[src/rtl/button_conditioner.sv]
// ============================================================================
// Module   : button_conditioner
// Purpose  : Synchronise and debounce a raw push-button, then classify each
//            press as short or long (and optionally detect double clicks).
// Options  : DOUBLE_CLICK_EN -- enables the double-click gap detector.
// Revision : 1.0 - initial release
// ============================================================================
`default_nettype none

module button_conditioner #(
    parameter int DEBOUNCE_CYCLES = 240_000,
    parameter int LONG_CYCLES     = 12_000_000,
    parameter int DCLICK_CYCLES   = 3_600_000
) (
    input  logic CLK,
    input  logic RST,
    input  logic BTN,
    output logic BTN_LEVEL,
    output logic PRESS,
    output logic RELEASE,
    output logic SHORT_PRESS,
    output logic LONG_PRESS,
    output logic DOUBLE_CLICK
);

    localparam logic [23:0] c_DEB_LAST  = 24'(DEBOUNCE_CYCLES - 1);
    localparam logic [23:0] c_LONG_LAST = 24'(LONG_CYCLES - 1);

    localparam logic [1:0] c_IDLE      = 2'd0;
    localparam logic [1:0] c_HELD      = 2'd1;
    localparam logic [1:0] c_LONG_HELD = 2'd2;

    if (DEBOUNCE_CYCLES < 1 || LONG_CYCLES < 1 || DEBOUNCE_CYCLES >= (1 << 24) ||
        LONG_CYCLES >= (1 << 24) || DCLICK_CYCLES >= (1 << 24)) begin : g_param_check
        $error("button_conditioner: cycle parameters out of range");
    end

    logic        r_sync1;
    logic        r_sync2;
    logic [23:0] r_deb_cnt;
    logic [1:0]  r_state;
    logic [23:0] r_hold_cnt;

    logic w_toggle;
    logic w_rise;
    logic w_fall;
    logic w_long_qual;

    assign w_toggle    = (r_sync2 != BTN_LEVEL) && (r_deb_cnt == c_DEB_LAST);
    assign w_rise      = w_toggle & ~BTN_LEVEL;
    assign w_fall      = w_toggle &  BTN_LEVEL;
    assign w_long_qual = (r_state == c_HELD) && (r_hold_cnt == c_LONG_LAST);

    // Synchroniser and debounce counter; any matching cycle restarts the count.
    always_ff @(posedge CLK) begin
        if (RST) begin
            r_sync1   <= 1'b0;
            r_sync2   <= 1'b0;
            r_deb_cnt <= '0;
            BTN_LEVEL <= 1'b0;
            PRESS     <= 1'b0;
            RELEASE   <= 1'b0;
        end else begin
            r_sync1 <= BTN;
            r_sync2 <= r_sync1;
            PRESS   <= w_rise;
            RELEASE <= w_fall;
            if (r_sync2 != BTN_LEVEL) begin
                if (w_toggle) begin
                    BTN_LEVEL <= ~BTN_LEVEL;
                    r_deb_cnt <= '0;
                end else begin
                    r_deb_cnt <= r_deb_cnt + 24'd1;
                end
            end else begin
                r_deb_cnt <= '0;
            end
        end
    end

    // Release is tested before long-qualify so a coincident release wins.
    always_ff @(posedge CLK) begin
        if (RST) begin
            r_state     <= c_IDLE;
            r_hold_cnt  <= '0;
            SHORT_PRESS <= 1'b0;
            LONG_PRESS  <= 1'b0;
        end else begin
            SHORT_PRESS <= 1'b0;
            LONG_PRESS  <= 1'b0;
            case (r_state)
                c_IDLE: begin
                    r_hold_cnt <= '0;
                    if (w_rise) r_state <= c_HELD;
                end
                c_HELD: begin
                    if (w_fall) begin
                        r_state     <= c_IDLE;
                        r_hold_cnt  <= '0;
                        SHORT_PRESS <= 1'b1;
                    end else if (w_long_qual) begin
                        r_state    <= c_LONG_HELD;
                        r_hold_cnt <= r_hold_cnt + 24'd1;
                        LONG_PRESS <= 1'b1;
                    end else begin
                        r_hold_cnt <= r_hold_cnt + 24'd1;
                    end
                end
                c_LONG_HELD: begin
                    if (w_fall) begin
                        r_state    <= c_IDLE;
                        r_hold_cnt <= '0;
                    end
                end
                default: begin
                    r_state    <= c_IDLE;
                    r_hold_cnt <= '0;
                end
            endcase
        end
    end

`ifdef DOUBLE_CLICK_EN
    localparam logic [23:0] c_DCLICK_LAST = 24'(DCLICK_CYCLES - 1);

    logic        r_armed;
    logic        r_second;
    logic [23:0] r_gap_cnt;
    logic        w_short;
    logic        w_long_ev;

    assign w_short   = (r_state == c_HELD) && w_fall;
    assign w_long_ev = w_long_qual && !w_fall;

    // r_second marks a second press that began inside the gap window.
    always_ff @(posedge CLK) begin
        if (RST) begin
            r_armed      <= 1'b0;
            r_second     <= 1'b0;
            r_gap_cnt    <= '0;
            DOUBLE_CLICK <= 1'b0;
        end else begin
            DOUBLE_CLICK <= 1'b0;
            if (w_short) begin
                if (r_second) begin
                    DOUBLE_CLICK <= 1'b1;
                    r_armed      <= 1'b0;
                    r_second     <= 1'b0;
                end else begin
                    r_armed   <= 1'b1;
                    r_gap_cnt <= '0;
                end
            end else if (r_second) begin
                if (w_long_ev) begin
                    r_armed  <= 1'b0;
                    r_second <= 1'b0;
                end
            end else if (r_armed) begin
                if (w_rise) begin
                    r_second <= 1'b1;
                end else if (r_gap_cnt == c_DCLICK_LAST) begin
                    r_armed <= 1'b0;
                end else begin
                    r_gap_cnt <= r_gap_cnt + 24'd1;
                end
            end
        end
    end
`else
    assign DOUBLE_CLICK = 1'b0;
`endif

endmodule

`default_nettype wire

[config.mk]
export PLATFORM = asap7
export DESIGN_NAME = button_conditioner
export DESIGN_NICKNAME = d
export VERILOG_FILES = /design/src/rtl/button_conditioner.sv
export SDC_FILE = /design/constraint.sdc
export NUM_CORES = 1
export LEC_CHECK = 0
export BUFFER_PORTS_ARGS = -buffer_cell BUFx3_ASAP7_75t_R
export CORE_MARGIN = 1.5
export CORE_UTILIZATION = 35
export CORNER = BC
export DETAILED_ROUTE_END_ITERATION = 10
export GPL_TIMING_DRIVEN = 0
export SLEW_MARGIN = 20
export SYNTH_ARGS = -nofsm -noshare
export SYNTH_HDL_FRONTEND = slang
export SYNTH_SLANG_ARGS = --single-unit
[constraint.sdc]
# times in ps, capacitances in fF
create_clock -name CLK -period 250 [get_ports CLK]
set_input_delay 37.5 -clock CLK [delete_from_list [all_inputs] [get_ports CLK]]
set_output_delay 37.5 -clock CLK [all_outputs]
set_load 2 [all_outputs]
[asap7_excerpts/config.mk]
# Some lines of asap7/config.mk
# The design's config.mk overrides what is set with ?=.
export DONT_USE_CELLS          = *x1p*_ASAP7* *xp*_ASAP7*
export DONT_USE_CELLS          += SDF* ICG*
export IO_PLACER_H             ?= M4
export IO_PLACER_V             ?= M5
export PLACE_DENSITY ?= 0.60
export MIN_ROUTING_LAYER       ?= M2
export MIN_CLK_ROUTING_LAYER   ?= M4
export MAX_ROUTING_LAYER       ?= M7
[asap7_excerpts/tech.lef]
# Some lines of asap7/lef/asap7_tech_1x_201209.lef
LAYER M2
  TYPE ROUTING ;
  DIRECTION HORIZONTAL ;
  WIDTH 0.018 ;
  PITCH 0.045 0.036 ;
END M2
LAYER M3
  TYPE ROUTING ;
  DIRECTION VERTICAL ;
  PITCH 0.036 ;
  WIDTH 0.018 ;
END M3
LAYER M4
  TYPE ROUTING ;
  DIRECTION HORIZONTAL ;
  PITCH 0.048 ;
  WIDTH 0.024 ;
END M4
LAYER M5
  TYPE ROUTING ;
  DIRECTION VERTICAL ;
  PITCH 0.048 ;
  WIDTH 0.024 ;
END M5
LAYER M6
  TYPE ROUTING ;
  DIRECTION HORIZONTAL ;
  PITCH 0.064 ;
  WIDTH 0.032 ;
END M6
LAYER M7
  TYPE ROUTING ;
  DIRECTION VERTICAL ;
  PITCH 0.064 ;
  WIDTH 0.032 ;
  TYPE ROUTING ;
  DIRECTION VERTICAL ;
END M7
# Some lines of asap7/lef/asap7sc7p5t_28_R_1x_220121a.lef
SITE asap7sc7p5t
  CLASS CORE ;
  SIZE 0.054 BY 0.270 ;
END asap7sc7p5t
[asap7_excerpts/setRC.tcl]
# Some lines of asap7/setRC.tcl
# kohm/um and fF/um, for estimates until the routed wires are extracted.
set_layer_rc -layer M2 -resistance 4.62311E-02 -capacitance 1.84542E-01
set_layer_rc -layer M3 -resistance 3.63251E-02 -capacitance 1.53955E-01
set_layer_rc -layer M4 -resistance 2.03083E-02 -capacitance 1.89434E-01
set_layer_rc -layer M5 -resistance 1.93005E-02 -capacitance 1.71593E-01
set_layer_rc -layer M6 -resistance 1.18619E-02 -capacitance 1.76146E-01
set_layer_rc -layer M7 -resistance 1.25311E-02 -capacitance 1.47030E-01
set_wire_rc -signal -resistance 3.23151E-02 -capacitance 1.73323E-01
set_wire_rc -clock -resistance 5.13971E-02 -capacitance 1.44549E-01
[asap7_excerpts/cells.lib]
/* Parts of the Liberty data used for synthesis and timing (excerpt, values as in the source). It
   holds, for a selection of cell families, the type with the most total area after synthesis. It
   also covers part of the worst setup path after layout. Some of that path's arcs have their delay
   table, in full. Where several tables fit an arc's edges, the slowest sets its delay; tables that
   set no delay on this path are left out. Units and nominal conditions, the same in each file, are
   given once. Other cells, attributes and tables are omitted. */
/* asap7/lib/NLDM/asap7sc7p5t_AO_RVT_FF_nldm_211120.lib.gz */
library (asap7sc7p5t_AO_RVT_FF_nldm_211120) {
  delay_model : table_lookup;
  capacitive_load_unit (1,ff);
  leakage_power_unit : "1pW";
  time_unit : "1ps";
  voltage_unit : "1V";
  nom_temperature : 0;
  nom_voltage : 0.77;
  operating_conditions (PVT_0P77V_0C) {
    process : 1;
    temperature : 0;
    voltage : 0.77;
  }
  lu_table_template (delay_template_7x7_x1) {
    variable_1 : input_net_transition;
    variable_2 : total_output_net_capacitance;
  }
  cell (AO21x1_ASAP7_75t_R) {
    area : 0.08748;
    leakage_power () {
      value : 82.0151;
    }
    pin (Y) {
      direction : output;
      function : "(A1 * A2) + (B)";
    }
    pin (A1) {
      direction : input;
      capacitance : 0.620008;
    }
    pin (A2) {
      direction : input;
      capacitance : 0.634173;
    }
    pin (B) {
      direction : input;
      capacitance : 0.634463;
    }
  }
  cell (AOI211x1_ASAP7_75t_R) {
    area : 0.17496;
    pin (Y) {
      direction : output;
      function : "(!A1 * !B * !C) + (!A2 * !B * !C)";
      timing () {
        related_pin : "C";
        timing_sense : negative_unate;
        timing_type : combinational;
        when : "(!A1 * A2 * !B)";
        cell_fall (delay_template_7x7_x1) {
          index_1 ("5, 10, 20, 40, 80, 160, 320");
          index_2 ("0.72, 1.44, 2.88, 5.76, 11.52, 23.04, 46.08");
          values ( \
            "5.91974, 7.70586, 11.1809, 17.9548, 31.2752, 57.9034, 111.116", \
            "7.34189, 9.24734, 12.6983, 19.5069, 32.8866, 59.4755, 112.73", \
            "9.2565, 11.7514, 15.8443, 22.7371, 36.0375, 62.5882, 115.704", \
            "11.756, 15.0769, 20.4649, 28.8165, 42.3851, 68.9873, 122.074", \
            "14.9784, 19.3824, 26.5293, 37.6403, 54.6691, 82.1073, 134.761", \
            "19.1401, 24.8766, 34.3059, 49.1067, 71.6485, 106.541, 161.153", \
            "24.0167, 31.6425, 44.0123, 63.6113, 93.5667, 139.654, 209.529" \
          );
        }
      }
    }
    pin (A1) {
      direction : input;
      capacitance : 0.91577;
    }
    pin (A2) {
      direction : input;
      capacitance : 0.997;
    }
    pin (B) {
      direction : input;
      capacitance : 0.975073;
    }
    pin (C) {
      direction : input;
      capacitance : 1.05968;
    }
  }
}
/* asap7/lib/NLDM/asap7sc7p5t_INVBUF_RVT_FF_nldm_220122.lib.gz */
library (asap7sc7p5t_INVBUF_RVT_FF_nldm_211120) {
  cell (INVx1_ASAP7_75t_R) {
    area : 0.04374;
    leakage_power () {
      value : 32.6162;
    }
    pin (Y) {
      direction : output;
      function : "!A";
    }
    pin (A) {
      direction : input;
      capacitance : 0.683716;
    }
  }
}
/* asap7/lib/NLDM/asap7sc7p5t_SIMPLE_RVT_FF_nldm_211120.lib.gz */
library (asap7sc7p5t_SIMPLE_RVT_FF_nldm_250407) {
  lu_table_template (delay_template_7x7) {
    variable_1 : input_net_transition;
    variable_2 : total_output_net_capacitance;
  }
  cell (AND3x1_ASAP7_75t_R) {
    area : 0.08748;
    cell_leakage_power : 64.4823;
    leakage_power () {
      value : 64.4823;
    }
    pin (Y) {
      direction : output;
      function : "(A * B * C)";
    }
    pin (A) {
      direction : input;
      capacitance : 0.653322;
    }
    pin (B) {
      direction : input;
      capacitance : 0.612447;
    }
    pin (C) {
      direction : input;
      capacitance : 0.645417;
    }
  }
  cell (AND4x2_ASAP7_75t_R) {
    area : 0.11664;
    pin (Y) {
      direction : output;
      function : "(A * B * C * D)";
      timing () {
        related_pin : "B";
        timing_sense : positive_unate;
        timing_type : combinational;
        cell_rise (delay_template_7x7) {
          index_1 ("5, 10, 20, 40, 80, 160, 320");
          index_2 ("1.44, 2.88, 5.76, 11.52, 23.04, 46.08, 92.16");
          values ( \
            "25.0869, 28.3533, 33.6849, 42.6622, 58.7168, 89.4469, 150.343", \
            "26.0284, 29.3006, 34.6245, 43.6034, 59.6647, 90.3998, 151.292", \
            "28.0405, 31.3066, 36.6259, 45.605, 61.6656, 92.4086, 153.307", \
            "31.7898, 35.1173, 40.4947, 49.5146, 65.6185, 96.3557, 157.226", \
            "37.4246, 40.7826, 46.2263, 55.3756, 71.7192, 102.561, 163.428", \
            "45.8357, 49.3269, 54.8835, 64.0628, 80.3542, 111.429, 172.51", \
            "57.8999, 61.711, 67.5984, 77.0484, 93.4662, 124.503, 185.355" \
          );
        }
      }
    }
    pin (A) {
      direction : input;
      capacitance : 0.656848;
    }
    pin (B) {
      direction : input;
      capacitance : 0.613642;
    }
    pin (C) {
      direction : input;
      capacitance : 0.611367;
    }
    pin (D) {
      direction : input;
      capacitance : 0.629098;
    }
  }
  cell (NAND2x1_ASAP7_75t_R) {
    area : 0.08748;
    cell_leakage_power : 73.0228;
    leakage_power () {
      value : 73.0228;
    }
    pin (Y) {
      direction : output;
      function : "(!A) + (!B)";
    }
    pin (A) {
      direction : input;
      capacitance : 1.07898;
    }
    pin (B) {
      direction : input;
      capacitance : 1.08055;
    }
  }
  cell (NOR3x2_ASAP7_75t_R) {
    area : 0.2916;
    pin (Y) {
      direction : output;
      function : "(!A * !B * !C)";
      timing () {
        related_pin : "C";
        timing_sense : negative_unate;
        timing_type : combinational;
        cell_rise (delay_template_7x7) {
          index_1 ("5, 10, 20, 40, 80, 160, 320");
          index_2 ("1.44, 2.88, 5.76, 11.52, 23.04, 46.08, 92.16");
          values ( \
            "8.90912, 10.8727, 14.7083, 22.2932, 37.3623, 67.4678, 127.706", \
            "10.0331, 12.021, 15.8721, 23.4658, 38.5677, 68.6915, 128.908", \
            "11.5413, 13.7232, 17.7816, 25.4074, 40.5138, 70.6663, 130.866", \
            "13.4497, 15.9277, 20.4299, 28.6732, 43.9732, 74.152, 134.35", \
            "15.4917, 18.5789, 23.9819, 33.3445, 50.0447, 80.765, 141.085", \
            "16.8707, 21.0823, 28.1205, 39.6105, 58.8227, 92.6151, 154.13", \
            "16.7907, 22.6413, 32.1761, 47.1273, 70.8799, 110.168, 178.092" \
          );
        }
      }
    }
    pin (A) {
      direction : input;
      capacitance : 2.90047;
    }
    pin (B) {
      direction : input;
      capacitance : 2.83544;
    }
    pin (C) {
      direction : input;
      capacitance : 2.63188;
    }
  }
}
/* asap7/lib/NLDM/asap7sc7p5t_SEQ_RVT_FF_nldm_220123.lib */
library (asap7sc7p5t_SEQ_RVT_FF_nldm_220123) {
  cell (DFFHQNx1_ASAP7_75t_R) {
    area : 0.2916;
    leakage_power () {
      value : 150.698;
    }
    pin (QN) {
      direction : output;
      function : "IQN";
    }
    pin (CLK) {
      direction : input;
      capacitance : 0.52201;
    }
    pin (D) {
      direction : input;
      capacitance : 0.62135;
    }
    ff (IQN,IQNN) {
      clocked_on : "CLK";
      next_state : "!D";
    }
  }
}
-- Use of the excerpt's cells after synthesis
- instances and area (cell type ; count ; area of all instances (sq um)):
    DFFHQNx1 ; 57 ; 16.621
    AND3x1 ; 48 ; 4.199
    NAND2x1 ; 26 ; 2.274
    AO21x1 ; 19 ; 1.662
    INVx1 ; 35 ; 1.531
    NOR3x2 ; 1 ; 0.292
    AOI211x1 ; 1 ; 0.175
    AND4x2 ; 1 ; 0.117
    other types (19) ; 128 ; 13.195
    all cells ; 316 ; 40.066

-- Cell delays on the worst setup path of the routed design
Extracted parasitics: loads include the wires, and delays are computed at the effective capacitance, not at the whole load.
- path type: reg2reg
- clock arrival at the launching flip-flop: 44.9 ps
- arcs (cell type ; timing arc ; edges ; input wire delay (ps) ; input transition (ps) ; load (fF) ; cell delay (ps)):
    DFFHQNx1 ; CLK to QN ; rise to fall ; 0.0 ; 14.8 ; 4.45 ; 49.1
    OR5x1 ; A to Y ; fall to fall ; 0.3 ; 33.7 ; 1.37 ; 34.6
    BUFx6f ; A to Y ; fall to fall ; 0.1 ; 15.1 ; 9.65 ; 17.7
    NOR3x2 ; C to Y ; fall to rise ; 1.7 ; 13.9 ; 3.55 ; 13.5
    AND4x2 ; B to Y ; rise to rise ; 0.4 ; 22.3 ; 3.98 ; 33.5
    AOI211x1 ; C to Y ; rise to fall ; 0.6 ; 20.8 ; 7.82 ; 26.7
    BUFx3 ; A to Y ; fall to fall ; 2.3 ; 85.1 ; 8.00 ; 35.1
    OA21x2 ; B to Y ; fall to fall ; 0.7 ; 19.4 ; 0.79 ; 16.1
- arrival time: 277.2 ps
- data required time: 292.4 ps
- slack: 15.2 ps

==> flow_metrics.py <==
metrics = {
    "status": {
        "status": "finished clean",
    },
    "pwr": {
        "pwr-share-comb_pct": 1.2,
        "p_clk_share_pct": 46.7,
        "swShare_pct": 19.8,
        "power_density_nw_per_um2": 14700,
        "total_leakage_power_nw": 28.1,
        "internal_power_uw": 529,
        "ir_drop_mv": 4.26,
        "p_switching_uw": 131,
        "power_uw": 661,
        "p_seq_share_pct": 52.1,
    },
    "grt": {
        "overflow": 0,
        "grt.total_usage_pct": 4.36,
        "grt_max_degree": 11,
        "grt_first_pass_wirelength_um": 1110,
        "grt_pass1_vias": 2538,
    },
    "clocking": {
        "clockBufferDepth": 2,
        "cts_made_buffers": 9,
        "clk_pin_slew_ps": 15,
        "clkSinkCount": 57,
        "htreeDepth": 3,
        "cts_tree": "done",
        "post-cts-setup-buffers": 0,
        "clk_latency_ps": 45,
        "ctsRootBufferMaster": "BUFx4",
    },
    "setup_path": {
        "crit_path_cell_trace": "OR5x1, BUFx6f, NOR3x2, AND4x2, AOI211x1, BUFx3, OA21x2",
        "crit_type": "flop to flop",
        "cp_max_fo": 10,
        "critPathRequiredTime_ps": 292,
        "start_kind": "flop",
        "cp_slowest_cell": "DFFHQNx1",
        "cpPeakStageDelay_ps": 49,
        "cp-end-kind": "flop",
        "worstPathArrival_ps": 277,
    },
    "final_layout": {
        "drive_gt1_share_pct": 24.3,
        "final_core_util_pct": 40.2,
        "n_antenna_cell": 0,
        "finalNonFillerCells": 419,
        "area_growth_pct": 12.4,
        "fin_area_um2": 45.0,
        "final_cell_mix": "DFFHQNx1 (57), AND3x1 (48), INVx1 (35)",
        "mostFrequentLayoutCell": "DFFHQNx1",
        "n_fill_cell": 555,
        "nNetsFinal": 339,
    },
    "yosys": {
        "syn_area_per_cell_um2": 0.127,
        "synth_nets": 319,
        "ys_seq_area_share_pct": 41.5,
        "synth_area_um2": 40.1,
        "ys_ff_latch": 57,
        "synth_cell_types": 27,
        "synth.area.top_cells": "DFFHQNx1 (41%), AND3x1 (10%), NAND2x1 (5.7%)",
        "yosys_warnings": 1,
        "synthCells": 316,
        "yosys.area.top_type": "DFFHQNx1",
        "yosysTopAreaCellShare_pct": 41.5,
    },
    "floorplan": {
        "ios": 9,
        "core-area_um2": 112,
        "start_util_pct": 35.8,
        "die_w_um": 13.7,
        "die_h_um": 13.7,
        "die-area_um2": 188,
        "rows": 39,
    },
    "timing": {
        "slew_violations": 0,
        "min_period_ps": 235,
        "worst_pin_slew_ps": 85.1,
        "fin_crit_sh_pct": 93.9,
        "finalSetupViolations": 0,
        "final.setup_skew_ps": 2.91,
        "fmax_ghz": 4.26,
        "rsz0062_at_grt": "false",
        "finalHoldViolations": 0,
        "maxSlewHeadroom_pct": 73.4,
        "holdWs_ps": 12.3,
        "setup_tns_ps": 0,
        "worst_slack_ps": 15.2,
    },
    "detailed_routing": {
        "routed_via_density": 6.36,
        "drtAntennaViolNets": 0,
        "drt_iter0_drc": 58,
        "drt_drc_violations_left": 0,
        "wirelength_um": 658,
        "drtPass1Iterations": 2,
        "wire_per_inst_um": 1.57,
        "vias": 2665,
    },
    "min_path": {
        "hold_class": "primary input to flop",
    },
    "job": {
        "maxCapViolCount": 0,
    },
    "placement": {
        "place_ws_ps": 12.7,
        "port_buffers": 7,
        "postPlaceCellArea_um2": 43.0,
        "placed_cells": 401,
        "place.gp.congestion": 0.530,
        "place_hpwl_um": 470,
    },
}
synth_stat cells (all sizes together):
| master | instances |
|---|---|
| DFFHQN | 57 |
| AND3 | 48 |
| INV | 35 |
| NAND2 | 26 |
| AO21 | 19 |
| AND4 | 17 |
| AND2 | 16 |
| NOR2 | 16 |
| OA21 | 12 |
| BUF | 11 |
| OR3 | 9 |
| OR4 | 8 |
| XOR2 | 8 |
| OAI21 | 7 |
| AOI21 | 6 |
| OR2 | 5 |
| NOR3 | 4 |
| OR5 | 4 |
| OA211 | 3 |
| AND5 | 2 |
| AO31 | 1 |
| AOI211 | 1 |
| TIELO | 1 |
per-layer routing:
metal	global-route usage (%)	part of all wire, %	up-vias	wire [um]
M1	-	-	1125	-
M2	9.56	43	1452	286
M3	8.71	50	72	331
M4	1.57	3.6	16	24
M5	1.33	2.1	0	14
M6	0	0	0	0
M7	0	0	-	0
power by group through the flow:
| stage | clock network (mW) | logic [mW] | registers (mW) |
|---|---|---|---|
| 2_1_floorplan | 0 | 0.00518 | 0.356 |
| 3_3_place_gp | 0 | 0.00728 | 0.356 |
| 3_5_place_dp | 0 | 0.00727 | 0.356 |
| 4_1_cts | 0.313 | 0.00763 | 0.344 |
| 5_1_grt | 0.323 | 0.00842 | 0.344 |
| 6_report | 0.308 | 0.00793 | 0.344 |
flip-flops by register name (all words and copies together) (netlist names):
register	cells
SHORT_PRESS	1
r_deb_cnt	24
RELEASE	1
PRESS	1
r_sync2	1
r_state	2
r_hold_cnt	24
BTN_LEVEL	1
LONG_PRESS	1
r_sync1	1
timing repair:
item	4_1_cts	5_1_grt
hold endpoints to repair	1	1
hold buffers	1	1
gates resized for setup	0	0
worst paths after layout:
check	from	cells past startpoint	end	slack, ps
worst min register to register	r_sync1	1	r_sync2	33
worst max register to register	r_deb_cnt[0]	7	r_hold_cnt[7]	15
worst max-delay path	r_deb_cnt[0]	7	r_hold_cnt[7]	15
worst min-delay path	RST	3	r_sync2	12
cells by family (layout without fill, tap and decap cells):
group	Yosys count	in the layout	share of synthesized area, %
other	1	1	0.109
XOR/XNOR	8	8	3.20
AND/OR/NAND/NOR	155	155	36.3
AO/OA/AOI/OAI	49	49	12.9
buffers and inverters	46	71	6.04
flip-flops	57	57	41.5
worst max-delay path: cells and delay by family, from the launching register on:
family                 cells  cell delay [ps]
buffers and inverters      2               53
AND/OR/NAND/NOR            3               82
AO/OA/AOI/OAI              2               43
flip-flops                 1               49
layout make-up:
type,count,area (um2),area share [%]
tie,1,0.0437,0.0972
multi-input combinational,212,21.0,46.6
inverter,35,1.53,3.40
timing repair buffer,9,0.758,1.68
clock buffer,16,1.92,4.27
sequential,57,16.6,36.9
buffer,11,0.889,1.98
tap,78,2.27,5.05
Note: power is estimated with default switching activity, not from simulation.
